File: src/rtl/alu_issue_pkg.sv
// Shared encodings for the ALU issue slice: ALU select codes, RV32I opcode and
// funct fields recognised by the decoder, and the issue FSM state codes.
package alu_issue_pkg;

    typedef enum logic [1:0] {
        ALU_ADD = 2'b00,
        ALU_SUB = 2'b01,
        ALU_OR  = 2'b10,
        ALU_AND = 2'b11
    } alu_sel_e;

    localparam logic [6:0] OPC_OP    = 7'b0110011;
    localparam logic [6:0] OPC_OPIMM = 7'b0010011;

    localparam logic [2:0] F3_ADD = 3'b000;
    localparam logic [2:0] F3_OR  = 3'b110;
    localparam logic [2:0] F3_AND = 3'b111;

    localparam logic [6:0] F7_BASE = 7'b0000000;
    localparam logic [6:0] F7_SUB  = 7'b0100000;

    typedef enum logic [1:0] {
        ST_IDLE = 2'd0,
        ST_EXEC = 2'd1,
        ST_WB   = 2'd2
    } state_e;

endpackage

File: src/rtl/alu_issue_if.sv
// Instruction-in and writeback-out handshake channels of the ALU issue block.
// slave: the issue block itself; master: fetch side plus writeback consumer.
interface alu_issue_if #(
    parameter int unsigned XLEN = 32
) ();

    logic            instr_valid;
    logic            instr_ready;
    logic [31:0]     instr;
    logic            wb_valid;
    logic            wb_ready;
    logic [4:0]      wb_rd;
    logic [XLEN-1:0] wb_data;

    modport master (
        output instr_valid, instr, wb_ready,
        input  instr_ready, wb_valid, wb_rd, wb_data
    );

    modport slave (
        input  instr_valid, instr, wb_ready,
        output instr_ready, wb_valid, wb_rd, wb_data
    );

endinterface

File: src/rtl/alu_issue_dec.sv
// Combinational RV32I ALU-subset decoder: ADD/SUB/OR/AND and ADDI/ORI/ANDI.
// Anything else reports legal=0.
module alu_issue_dec
    import alu_issue_pkg::*;
#(
    parameter int unsigned XLEN = 32
) (
    input  logic [31:0]     instr,
    output logic            legal,
    output alu_sel_e        alu_sel,
    output logic            use_imm,
    output logic [XLEN-1:0] imm,
    output logic [4:0]      rd,
    output logic [4:0]      rs1,
    output logic [4:0]      rs2
);

    logic [6:0] opcode;
    logic [6:0] funct7;
    logic [2:0] funct3;

    assign opcode = instr[6:0];
    assign funct3 = instr[14:12];
    assign funct7 = instr[31:25];
    assign rd     = instr[11:7];
    assign rs1    = instr[19:15];
    assign rs2    = instr[24:20];
    assign imm    = {{(XLEN-12){instr[31]}}, instr[31:20]};

    // Classify the instruction and pick the ALU operation.
    always_comb begin
        legal   = 1'b0;
        alu_sel = ALU_ADD;
        use_imm = 1'b0;
        case (opcode)
            OPC_OP: begin
                if (funct7 == F7_BASE) begin
                    case (funct3)
                        F3_ADD:  begin legal = 1'b1; alu_sel = ALU_ADD; end
                        F3_OR:   begin legal = 1'b1; alu_sel = ALU_OR;  end
                        F3_AND:  begin legal = 1'b1; alu_sel = ALU_AND; end
                        default: ;
                    endcase
                end else if (funct7 == F7_SUB && funct3 == F3_ADD) begin
                    legal   = 1'b1;
                    alu_sel = ALU_SUB;
                end
            end
            OPC_OPIMM: begin
                use_imm = 1'b1;
                case (funct3)
                    F3_ADD:  begin legal = 1'b1; alu_sel = ALU_ADD; end
                    F3_OR:   begin legal = 1'b1; alu_sel = ALU_OR;  end
                    F3_AND:  begin legal = 1'b1; alu_sel = ALU_AND; end
                    default: ;
                endcase
            end
            default: ;
        endcase
    end

endmodule

File: src/rtl/alu_issue.sv
// ALU issue stage: accepts one ALU instruction, reads the register file,
// drives op1/op2/alu_sel for ALU_WAIT cycles, captures res and offers it on
// the writeback channel. Results for rd=x0 are dropped without a writeback.
// Optional: define ALU_ISSUE_BYPASS_EN to forward the last written {rd,data}
// to the operand reads, for register files that write late.
module alu_issue
    import alu_issue_pkg::*;
#(
    parameter int unsigned XLEN     = 32,
    parameter int unsigned ALU_WAIT = 2
) (
    input  logic            clk,
    input  logic            rst,
    alu_issue_if.slave      bus,
    output logic [4:0]      rs1_addr,
    output logic [4:0]      rs2_addr,
    input  logic [XLEN-1:0] rs1_data,
    input  logic [XLEN-1:0] rs2_data,
    output logic [XLEN-1:0] op1,
    output logic [XLEN-1:0] op2,
    output logic [1:0]      alu_sel,
    input  logic [XLEN-1:0] res,
    output logic            illegal
);

    localparam logic [3:0] WAIT_INIT = 4'(ALU_WAIT - 1);

    state_e          state;
    logic [3:0]      count;

    logic            dec_legal;
    alu_sel_e        dec_sel;
    logic            dec_use_imm;
    logic [XLEN-1:0] dec_imm;
    logic [4:0]      dec_rd;
    logic [XLEN-1:0] src1;
    logic [XLEN-1:0] src2;

    alu_issue_dec #(.XLEN(XLEN)) u_dec (
        .instr   (bus.instr),
        .legal   (dec_legal),
        .alu_sel (dec_sel),
        .use_imm (dec_use_imm),
        .imm     (dec_imm),
        .rd      (dec_rd),
        .rs1     (rs1_addr),
        .rs2     (rs2_addr)
    );

    assign bus.instr_ready = (state == ST_IDLE);

`ifdef ALU_ISSUE_BYPASS_EN
    logic [4:0]      byp_rd;
    logic [XLEN-1:0] byp_data;

    // Remember the most recent completed writeback.
    always_ff @(posedge clk or posedge rst) begin
        if (rst) begin
            byp_rd   <= '0;
            byp_data <= '0;
        end else if (bus.wb_valid && bus.wb_ready) begin
            byp_rd   <= bus.wb_rd;
            byp_data <= bus.wb_data;
        end
    end

    // Prefer the remembered result over a register file that may not have it yet.
    always_comb begin
        src1 = rs1_data;
        src2 = rs2_data;
        if (byp_rd != '0 && rs1_addr == byp_rd) src1 = byp_data;
        if (byp_rd != '0 && rs2_addr == byp_rd) src2 = byp_data;
    end
`else
    assign src1 = rs1_data;
    assign src2 = rs2_data;
`endif

    // Issue FSM: accept/decode in IDLE, hold operands in EXEC, hand off in WB.
    always_ff @(posedge clk or posedge rst) begin
        if (rst) begin
            state        <= ST_IDLE;
            count        <= '0;
            op1          <= '0;
            op2          <= '0;
            alu_sel      <= ALU_ADD;
            bus.wb_rd    <= '0;
            bus.wb_data  <= '0;
            bus.wb_valid <= 1'b0;
            illegal      <= 1'b0;
        end else begin
            illegal <= 1'b0;
            case (state)
                ST_IDLE: begin
                    if (bus.instr_valid) begin
                        if (dec_legal) begin
                            op1       <= src1;
                            op2       <= dec_use_imm ? dec_imm : src2;
                            alu_sel   <= dec_sel;
                            bus.wb_rd <= dec_rd;
                            count     <= WAIT_INIT;
                            state     <= ST_EXEC;
                        end else begin
                            illegal <= 1'b1;
                        end
                    end
                end
                ST_EXEC: begin
                    if (count == '0) begin
                        bus.wb_data <= res;
                        if (bus.wb_rd != '0) begin
                            bus.wb_valid <= 1'b1;
                            state        <= ST_WB;
                        end else begin
                            state <= ST_IDLE;
                        end
                    end else begin
                        count <= count - 4'd1;
                    end
                end
                ST_WB: begin
                    if (bus.wb_ready) begin
                        bus.wb_valid <= 1'b0;
                        state        <= ST_IDLE;
                    end
                end
                default: state <= ST_IDLE;
            endcase
        end
    end

endmodule
File: src/flat_wrapper.sv
// flat-port wrapper written by rule: the top's interface ports become plain ports
module alu_issue_flat import alu_issue_pkg::*;
#(
    parameter int unsigned XLEN     = 32,
    parameter int unsigned ALU_WAIT = 2
)
  (clk, rst, rs1_addr, rs2_addr, rs1_data, rs2_data, op1, op2, alu_sel, res, illegal, bus_instr_valid, bus_instr, bus_wb_ready, bus_instr_ready, bus_wb_valid, bus_wb_rd, bus_wb_data);
  alu_issue_if #(.XLEN(XLEN)) bus_i ();
  input  logic clk;
  input  logic rst;
  output logic [4:0] rs1_addr;
  output logic [4:0] rs2_addr;
  input  logic [XLEN-1:0] rs1_data;
  input  logic [XLEN-1:0] rs2_data;
  output logic [XLEN-1:0] op1;
  output logic [XLEN-1:0] op2;
  output logic [1:0] alu_sel;
  input  logic [XLEN-1:0] res;
  output logic illegal;
  input wire logic [$bits(bus_i.instr_valid)-1:0] bus_instr_valid;
  input wire logic [$bits(bus_i.instr)-1:0] bus_instr;
  input wire logic [$bits(bus_i.wb_ready)-1:0] bus_wb_ready;
  output wire logic [$bits(bus_i.instr_ready)-1:0] bus_instr_ready;
  output wire logic [$bits(bus_i.wb_valid)-1:0] bus_wb_valid;
  output wire logic [$bits(bus_i.wb_rd)-1:0] bus_wb_rd;
  output wire logic [$bits(bus_i.wb_data)-1:0] bus_wb_data;
  assign bus_i.instr_valid = bus_instr_valid;
  assign bus_i.instr = bus_instr;
  assign bus_i.wb_ready = bus_wb_ready;
  assign bus_instr_ready = bus_i.instr_ready;
  assign bus_wb_valid = bus_i.wb_valid;
  assign bus_wb_rd = bus_i.wb_rd;
  assign bus_wb_data = bus_i.wb_data;
  alu_issue #(.XLEN(XLEN), .ALU_WAIT(ALU_WAIT)) u_core (.clk(clk), .rst(rst), .bus(bus_i), .rs1_addr(rs1_addr), .rs2_addr(rs2_addr), .rs1_data(rs1_data), .rs2_data(rs2_data), .op1(op1), .op2(op2), .alu_sel(alu_sel), .res(res), .illegal(illegal));
endmodule
File: config.mk
export PLATFORM = asap7
export DESIGN_NAME = alu_issue_flat
export DESIGN_NICKNAME = d
export VERILOG_FILES = /design/src/rtl/alu_issue_pkg.sv /design/src/rtl/alu_issue_if.sv /design/src/rtl/alu_issue_dec.sv /design/src/rtl/alu_issue.sv /design/src/flat_wrapper.sv
export SDC_FILE = /design/constraint.sdc
export NUM_CORES = 1
export LEC_CHECK = 0
export ABC_AREA = 1
export BUFFER_PORTS_ARGS = -buffer_cell BUFx2_ASAP7_75t_R
export CORE_UTILIZATION = 25
export CORNER = BC
export DETAILED_ROUTE_END_ITERATION = 10
export PLACE_DENSITY_LB_ADDON = 0.3
export RECOVER_POWER = 50
export REMOVE_ABC_BUFFERS = 1
export SYNTH_ARGS = -nofsm -noshare
export SYNTH_HDL_FRONTEND = slang
export SYNTH_SLANG_ARGS = --single-unit
File: constraint.sdc
# times in ps, capacitances in fF
create_clock -name clk -period 550 [get_ports clk]
set_clock_uncertainty 20 [all_clocks]
set_input_delay 27.5 -clock clk [delete_from_list [all_inputs] [get_ports clk]]
set_output_delay 27.5 -clock clk [all_outputs]
set_load 0.5 [all_outputs]
Word level (Yosys, flattened, before mapping)
Index checks and enable logic that the tools add are counted.
W data, S select, Z words.
{"block": "totals", "input_bits": 132, "ff_bits": 111, "word_cells": 64, "out_inout_bits": 116}
{"block": "classes", "reduce_logical": 14, "mux": 27, "eq_ne": 13, "add_sub_neg": 1}
{"operator": "$mux W32", "count": 1}
{"operator": "$eq A7 B6 Y1 const B", "count": 2}
{"operator": "$mux W2", "count": 6}
{"operator": "$mux W4", "count": 3}
{"operator": "$reduce_and A4 Y1", "count": 3}
{"operator": "$mux W1", "count": 11}
{"operator": "$pmux W2 S2", "count": 2}
{"operator": "$pmux W4 S2", "count": 1}
{"operator": "$eq A7 B5 Y1 const B", "count": 1}
{"operator": "$logic_not A7 Y1", "count": 1}
{"operator": "$eq A3 B3 Y1 const B", "count": 2}
{"operator": "$ne A2 B1 Y1 const B", "count": 3}
{"operator": "$ne A2 B2 Y1 const B", "count": 3}
{"operator": "$pmux W2 S3", "count": 1}
{"operator": "$reduce_bool A5 Y1", "count": 1}
{"operator": "$logic_not A4 Y1", "count": 1}
{"operator": "$pmux W1 S2", "count": 2}
{"operator": "$reduce_bool A2 Y1", "count": 2}
{"operator": "$sub A4 B1 Y4 const B", "count": 1}
{"operator": "$logic_not A3 Y1", "count": 1}
{"operator": "$reduce_and A3 Y1", "count": 1}
{"operator": "$reduce_or A3 Y1", "count": 1}
{"operator": "$eq A2 B1 Y1 const B", "count": 1}
{"operator": "$eq A2 B2 Y1 const B", "count": 1}
{"operator": "other kinds (3)", "count": 3}

Longest topological paths before layout
{"block": "logic_depth", "ltp_word": 8, "ltp_mapped": 11, "depth_no_buf": 9}

Hierarchy
A second synthesis with hierarchy kept.
{"block": "hier_totals", "cells_unflattened": 638, "hier_area_um2": 86.241}
{"module": "alu_issue", "seq_area_each_um2": 42.078, "instances": 1, "area_each_um2": 79.709, "cells_per_inst": 561}
{"module": "alu_issue_dec", "seq_area_each_um2": 0.000, "instances": 1, "area_each_um2": 6.532, "cells_per_inst": 77}

Least setup slack after synthesis
Ideal clock, no wire load.
{"block": "synth_timing", "path_kind": "register to register", "start": "reg u_core.state[0]", "end": "reg, netlist name u_core.bus.wb_data[0]", "required_ps": 515.2, "synth_period_minus_slack_ps": 209.3, "n_path_buf": 2, "path_stages_with_launch": 9, "arrival_time_ps": 174.5, "setup_ps": 14.8, "slack_ps": 340.7, "path_cell_list": "DFFASRHQNx1 INVx1 AND2x2 INVx1 NOR2x1 BUFx2 BUFx2 NOR2x1 AO21x1"}
{"block": "synth_between", "elab_chain_cells": 2}
{"element": "from (decl)", "line_no": "alu_issue.sv:28", "text": "state_e state;"}
{"element": "from (signal assigned)", "line_no": "alu_issue.sv:82", "text": "state <= ST_IDLE;"}
{"element": "from (signal assigned)", "line_no": "alu_issue.sv:102", "text": "state <= ST_EXEC;"}
{"element": "from (signal assigned)", "line_no": "alu_issue.sv:113", "text": "state <= ST_WB;"}
{"element": "$eq A2 B1 Y1", "line_no": "alu_issue.sv:93", "text": "case (state)"}
{"element": "$reduce_and A2 Y1 (no source line)"}
No other way between the ends.
A chain may end at the register's enable or synchronous reset.

Worst setup path in the final report
{"block": "layout_timing", "start": "in bus_instr[6]", "end": "reg u_core.op1[0]"}
{"block": "layout_between", "elab_chain_cells": 3, "elab_cells_between_ends": 4, "cone_classes": "eq/ne (2); mux (1); reduce/logical (1)"}
{"element": "from (decl)", "line_no": "flat_wrapper.sv:21", "text": "input wire logic [$bits(bus_i.instr)-1:0] bus_instr;"}
{"element": "$eq A7 B5 Y1 / $eq A7 B6 Y1 (equally long branches)", "line_no": "alu_issue_dec.sv:35", "text": "case (opcode)"}
{"element": "$pmux W1 S2 (*)", "line_no": "alu_issue_dec.sv:35"}
{"element": "$reduce_and A3 Y1 (no source line) (*)"}
{"element": "to (signal assigned)", "line_no": "alu_issue.sv:97", "text": "op1 <= src1;"}
{"element": "to (decl)", "line_no": "alu_issue.sv:19", "text": "output logic [XLEN-1:0] op1,"}
Every way passes the cells marked *; elsewhere a longest branch is shown, timed or not.

==> results.py <==
metrics = {
    "power_and_ir_drop": {
        "combPwrFrac_pct": 28.8,
        "power_density_nw_per_um2": 5130,
        "irDropWorstVdd_v": 0.00190,
        "leakagePower_uw": 0.0814,
        "power.internal_uw": 474,
        "p_clk_share_pct": 25.6,
        "finalPower_uw": 681,
        "seqPwrFrac_pct": 45.6,
        "p_sw_share_pct": 30.4,
        "switchingPower_uw": 207,
    },
    "synth": {
        "synth-xor-area-share_pct": 0,
        "yosysSeqAreaShare_pct": 51.3,
        "synth_comb_area_leader": "compound AO/OA/AOI/OAI gates",
        "synth_seq_cells": 111,
        "yosys_warnings": 1,
        "netlist_area_sq_um": 82.0,
        "synthDistinctLibCells": 22,
        "synth-compound-area-share_pct": 19.1,
        "synthCells": 593,
        "synth_simple_gate_area_share_pct": 19.1,
        "syn_area_per_cell_sq_um": 0.138,
        "synthTopCellsByArea": "DFFASRHQNx1, OAI21x1, NAND2x1",
        "synth_ff_type": "DFFASRHQNx1",
        "async_flop_share_pct": 100,
        "yosysTopAreaCellShare_pct": 51.3,
        "synth_adder_area_share_pct": 0,
        "yosys.area.top_type": "DFFASRHQNx1",
    },
    "timing": {
        "rsz0062_at_grt": "no",
        "hold_violations": 0,
        "worst_pin_slew_ps": 397,
        "clock.fmax_ghz": 3.04,
        "setup_viol": 0,
        "period_needed_ps": 329,
        "slew_viol_final": 112,
        "final.period_utilization_pct": 59.9,
        "maxSlewHeadroom_pct": -24.1,
    },
    "global_route": {
        "grt_pass1_vias": 6845,
        "grt_overflow": 0,
        "grt_pass1_wl_mm": 3.37,
        "grt_max_degree": 112,
        "grtUsageTotal_pct": 6.37,
    },
    "clock_network": {
        "ctsResizeCount": 0,
        "path_clk_slew_ps": 23,
        "cts_tree": "done",
        "h-tree-depth": 3,
        "root_buffer": "BUFx4",
        "cts_buffers": 9,
        "clock_latency_ps": 53,
        "ctsLongestPathBuffers": 2,
        "cts_sinks": 111,
    },
    "critical_path": {
        "cp_max_fo": 34,
        "rr_startpoint": "u_core.state[1]",
        "critPathArrivalTime_ps": 358,
        "rr_endpoint": "u_core.op1[0]",
        "crit_path_end_kind": "register",
        "r2r_slack_ps": 249,
        "worstSetupPathType": "in -> reg",
        "setup.worst_path.start": "bus_instr[6]",
        "r2r_cells": 9,
        "cp_top_family": "simple AND/OR/NAND/NOR gates",
        "critPathMaxStageDelay_ps": 56,
        "worst_setup_path_start_kind": "input port",
        "path_buf_inv": 6,
        "cp_cell_sequence": "BUFx2 -> INVx2 -> NAND2x1 -> NOR2x1 -> NAND2x2 -> OAI21x1 -> NAND2x1 -> AOI21x1 -> BUFx12 -> BUFx6f -> NAND2x1 -> BUFx2 -> OAI21x1 -> BUFx2",
        "cp_slowest_cell": "NAND2x2",
        "worstPathRequired_ps": 578,
    },
    "final_layout": {
        "drive_above_1_share_pct": 49.4,
        "nNetsFinal": 1394,
        "finalInstanceArea_sq_um": 133,
        "antenna_cells": 0,
        "area_delta_synth_final_pct": 61.8,
    },
    "place": {
        "port_buffers": 237,
        "gp_congestion": 0.554,
        "dpl_cell_area_sq_um": 106,
        "dp_hpwl_mm": 1.49,
    },
    "floorplanning": {
        "die_h_microns": 20.1,
        "die_area_sq_um": 405,
        "io_pins": 248,
        "core_sq_um": 321,
        "fp.dieW_microns": 20.1,
        "initial_core_util_pct": 25.5,
        "rows": 66,
    },
    "detailed_routing": {
        "post-route-drc-count": 0,
        "postRouteAntennaNets": 0,
        "dr_wl_m3_microns": 971,
        "via_per_inst": 5.34,
        "drt_wl_total_mm": 2.15,
        "drt-m2-wl_microns": 798,
        "wire_per_inst_microns": 1.54,
        "dr_wl_m4_microns": 273,
        "first_pass_iters": 2,
        "drt_iter0_markers": 95,
        "via_count": 7462,
    },
    "min_path": {
        "min_path_type": "in -> reg",
        "hp-start": "rs1_data[3]",
        "whs_endpoint": "u_core.op1[3]",
        "min_path_cells": 6,
    },
    "outcome": {
        "violations": "max-capacitance violations, max-slew violations",
        "outcome": "finished, violations left",
    },
    "flow_run": {
        "cap_violations": 1,
    },
}
==> layer usage <==
layer / track usage, % / part of all wire, %
M2: 14.4 / 37
M3: 11.4 / 45
M4: 3.52 / 13
M5: 2.09 / 4.9
M6: 0.0621 / 0.046
M7: 0 / 0
==> per-stage QoR <==
step	instances	util (%)	setup TNS, ps	hold slack, ps	worst slack, ps
global route	1398	41.3	0	0.00606	209
CTS	1270	38.4	0	-34.2	232
detailed placement	1043	33.0	0	17.1	189
global placement	1042	32.9	0	17.0	169
floorplan	664	-	-6063	3.66	-95.4
finish	1398	41.3	0	2.70	221
==> worst min-delay path, stage by stage <==
cell and delay, ps:
BUFx2 10, BUFx2 12, BUFx2 14, NAND2x2 7
BUFx2 13, OAI21x1 5
==> power by group through the flow <==
stage | sequential [uW] | combinational [uW] | clock [uW]
CTS | 309 | 177 | 180
global route | 313 | 207 | 189
global placement | 317 | 137 | 0
floorplan | 317 | 75.1 | 0
detailed placement | 317 | 138 | 0
finish | 311 | 196 | 175
==> Yosys cell counts (3+ instances only) <==
master	instances
AND2x2	6
AND3x1	13
AO21x1	66
AOI21x1	4
BUFx2	29
BUFx3	6
DFFASRHQNx1	111
INVx1	122
NAND2x1	84
NAND2x2	11
NAND3x1	3
NOR2x1	49
OA21x2	3
OAI21x1	76
==> cell type report <==
type,count,area (sq um)
clock buffers,12,1.46
clock inverters,3,0.496
fillers,1577,189
inverters,123,5.41
multi-input cells,319,31.4
flip-flops and latches,111,42.1
well taps,132,3.85
tie cells,111,4.86
repair buffers,587,43.2
==> cell families (layout without fill, tap and decap cells) <==
family	count (synthesis)	in the layout
buf+inv	162	725
other cells	1	111
compound gates	151	151
flops	111	111
simple gates	168	168
==> what timing repair did <==
action | 4_1_cts | 5_1_grt
endpoints found under the setup margin | 0 | 0
hold buffers | 212 | 128
endpoints found under the hold margin | 178 | 112
setup buffers | 0 | 0
==> worst max path at each step <==
stage | depth (start not counted) | slack [ps] | endpoint
final | 14 | 221 | u_core.op1[0]
after global routing | 14 | 209 | u_core.op1[0]
after CTS | 14 | 232 | u_core.bus.wb_rd[2]
after detailed placement | 12 | 189 | u_core.op1[18]
after global placement | 11 | 169 | u_core.op2[24]
after floorplan | 9 | -95 | u_core.count[0]
==> cells in the final DEF (no fill, tap or decap) <==
master        instances
BUFx2               579
INVx1               121
DFFASRHQNx1         111
TIEHIx1             111
NAND2x1              84
OAI21x1              76
AO21x1               66
NOR2x1               48
AND3x1               13
NAND2x2              11
BUFx4                 9
AND2x2                6
BUFx3                 6
AOI21x1               4
NAND3x1               3
OA21x2                3
BUFx12                3
INVx2                 2
INVx4                 2
BUFx6f                2
NOR2x2                1
OR5x1                 1
AOI22x1               1
NOR3x1                1
AO22x1                1
CKINVDCx5p33          1
==> state kept, by name (all words and copies together) (netlist names) <==
name / flops
u_core.bus.wb_rd: 5
u_core.bus.wb_data: 32
u_core.state: 2
u_core.illegal: 1
u_core.op1: 32
u_core.count: 4
u_core.alu_sel: 2
u_core.op2: 32
u_core.bus.wb_valid: 1
No activity file was read; power rests on OpenSTA's default activity.
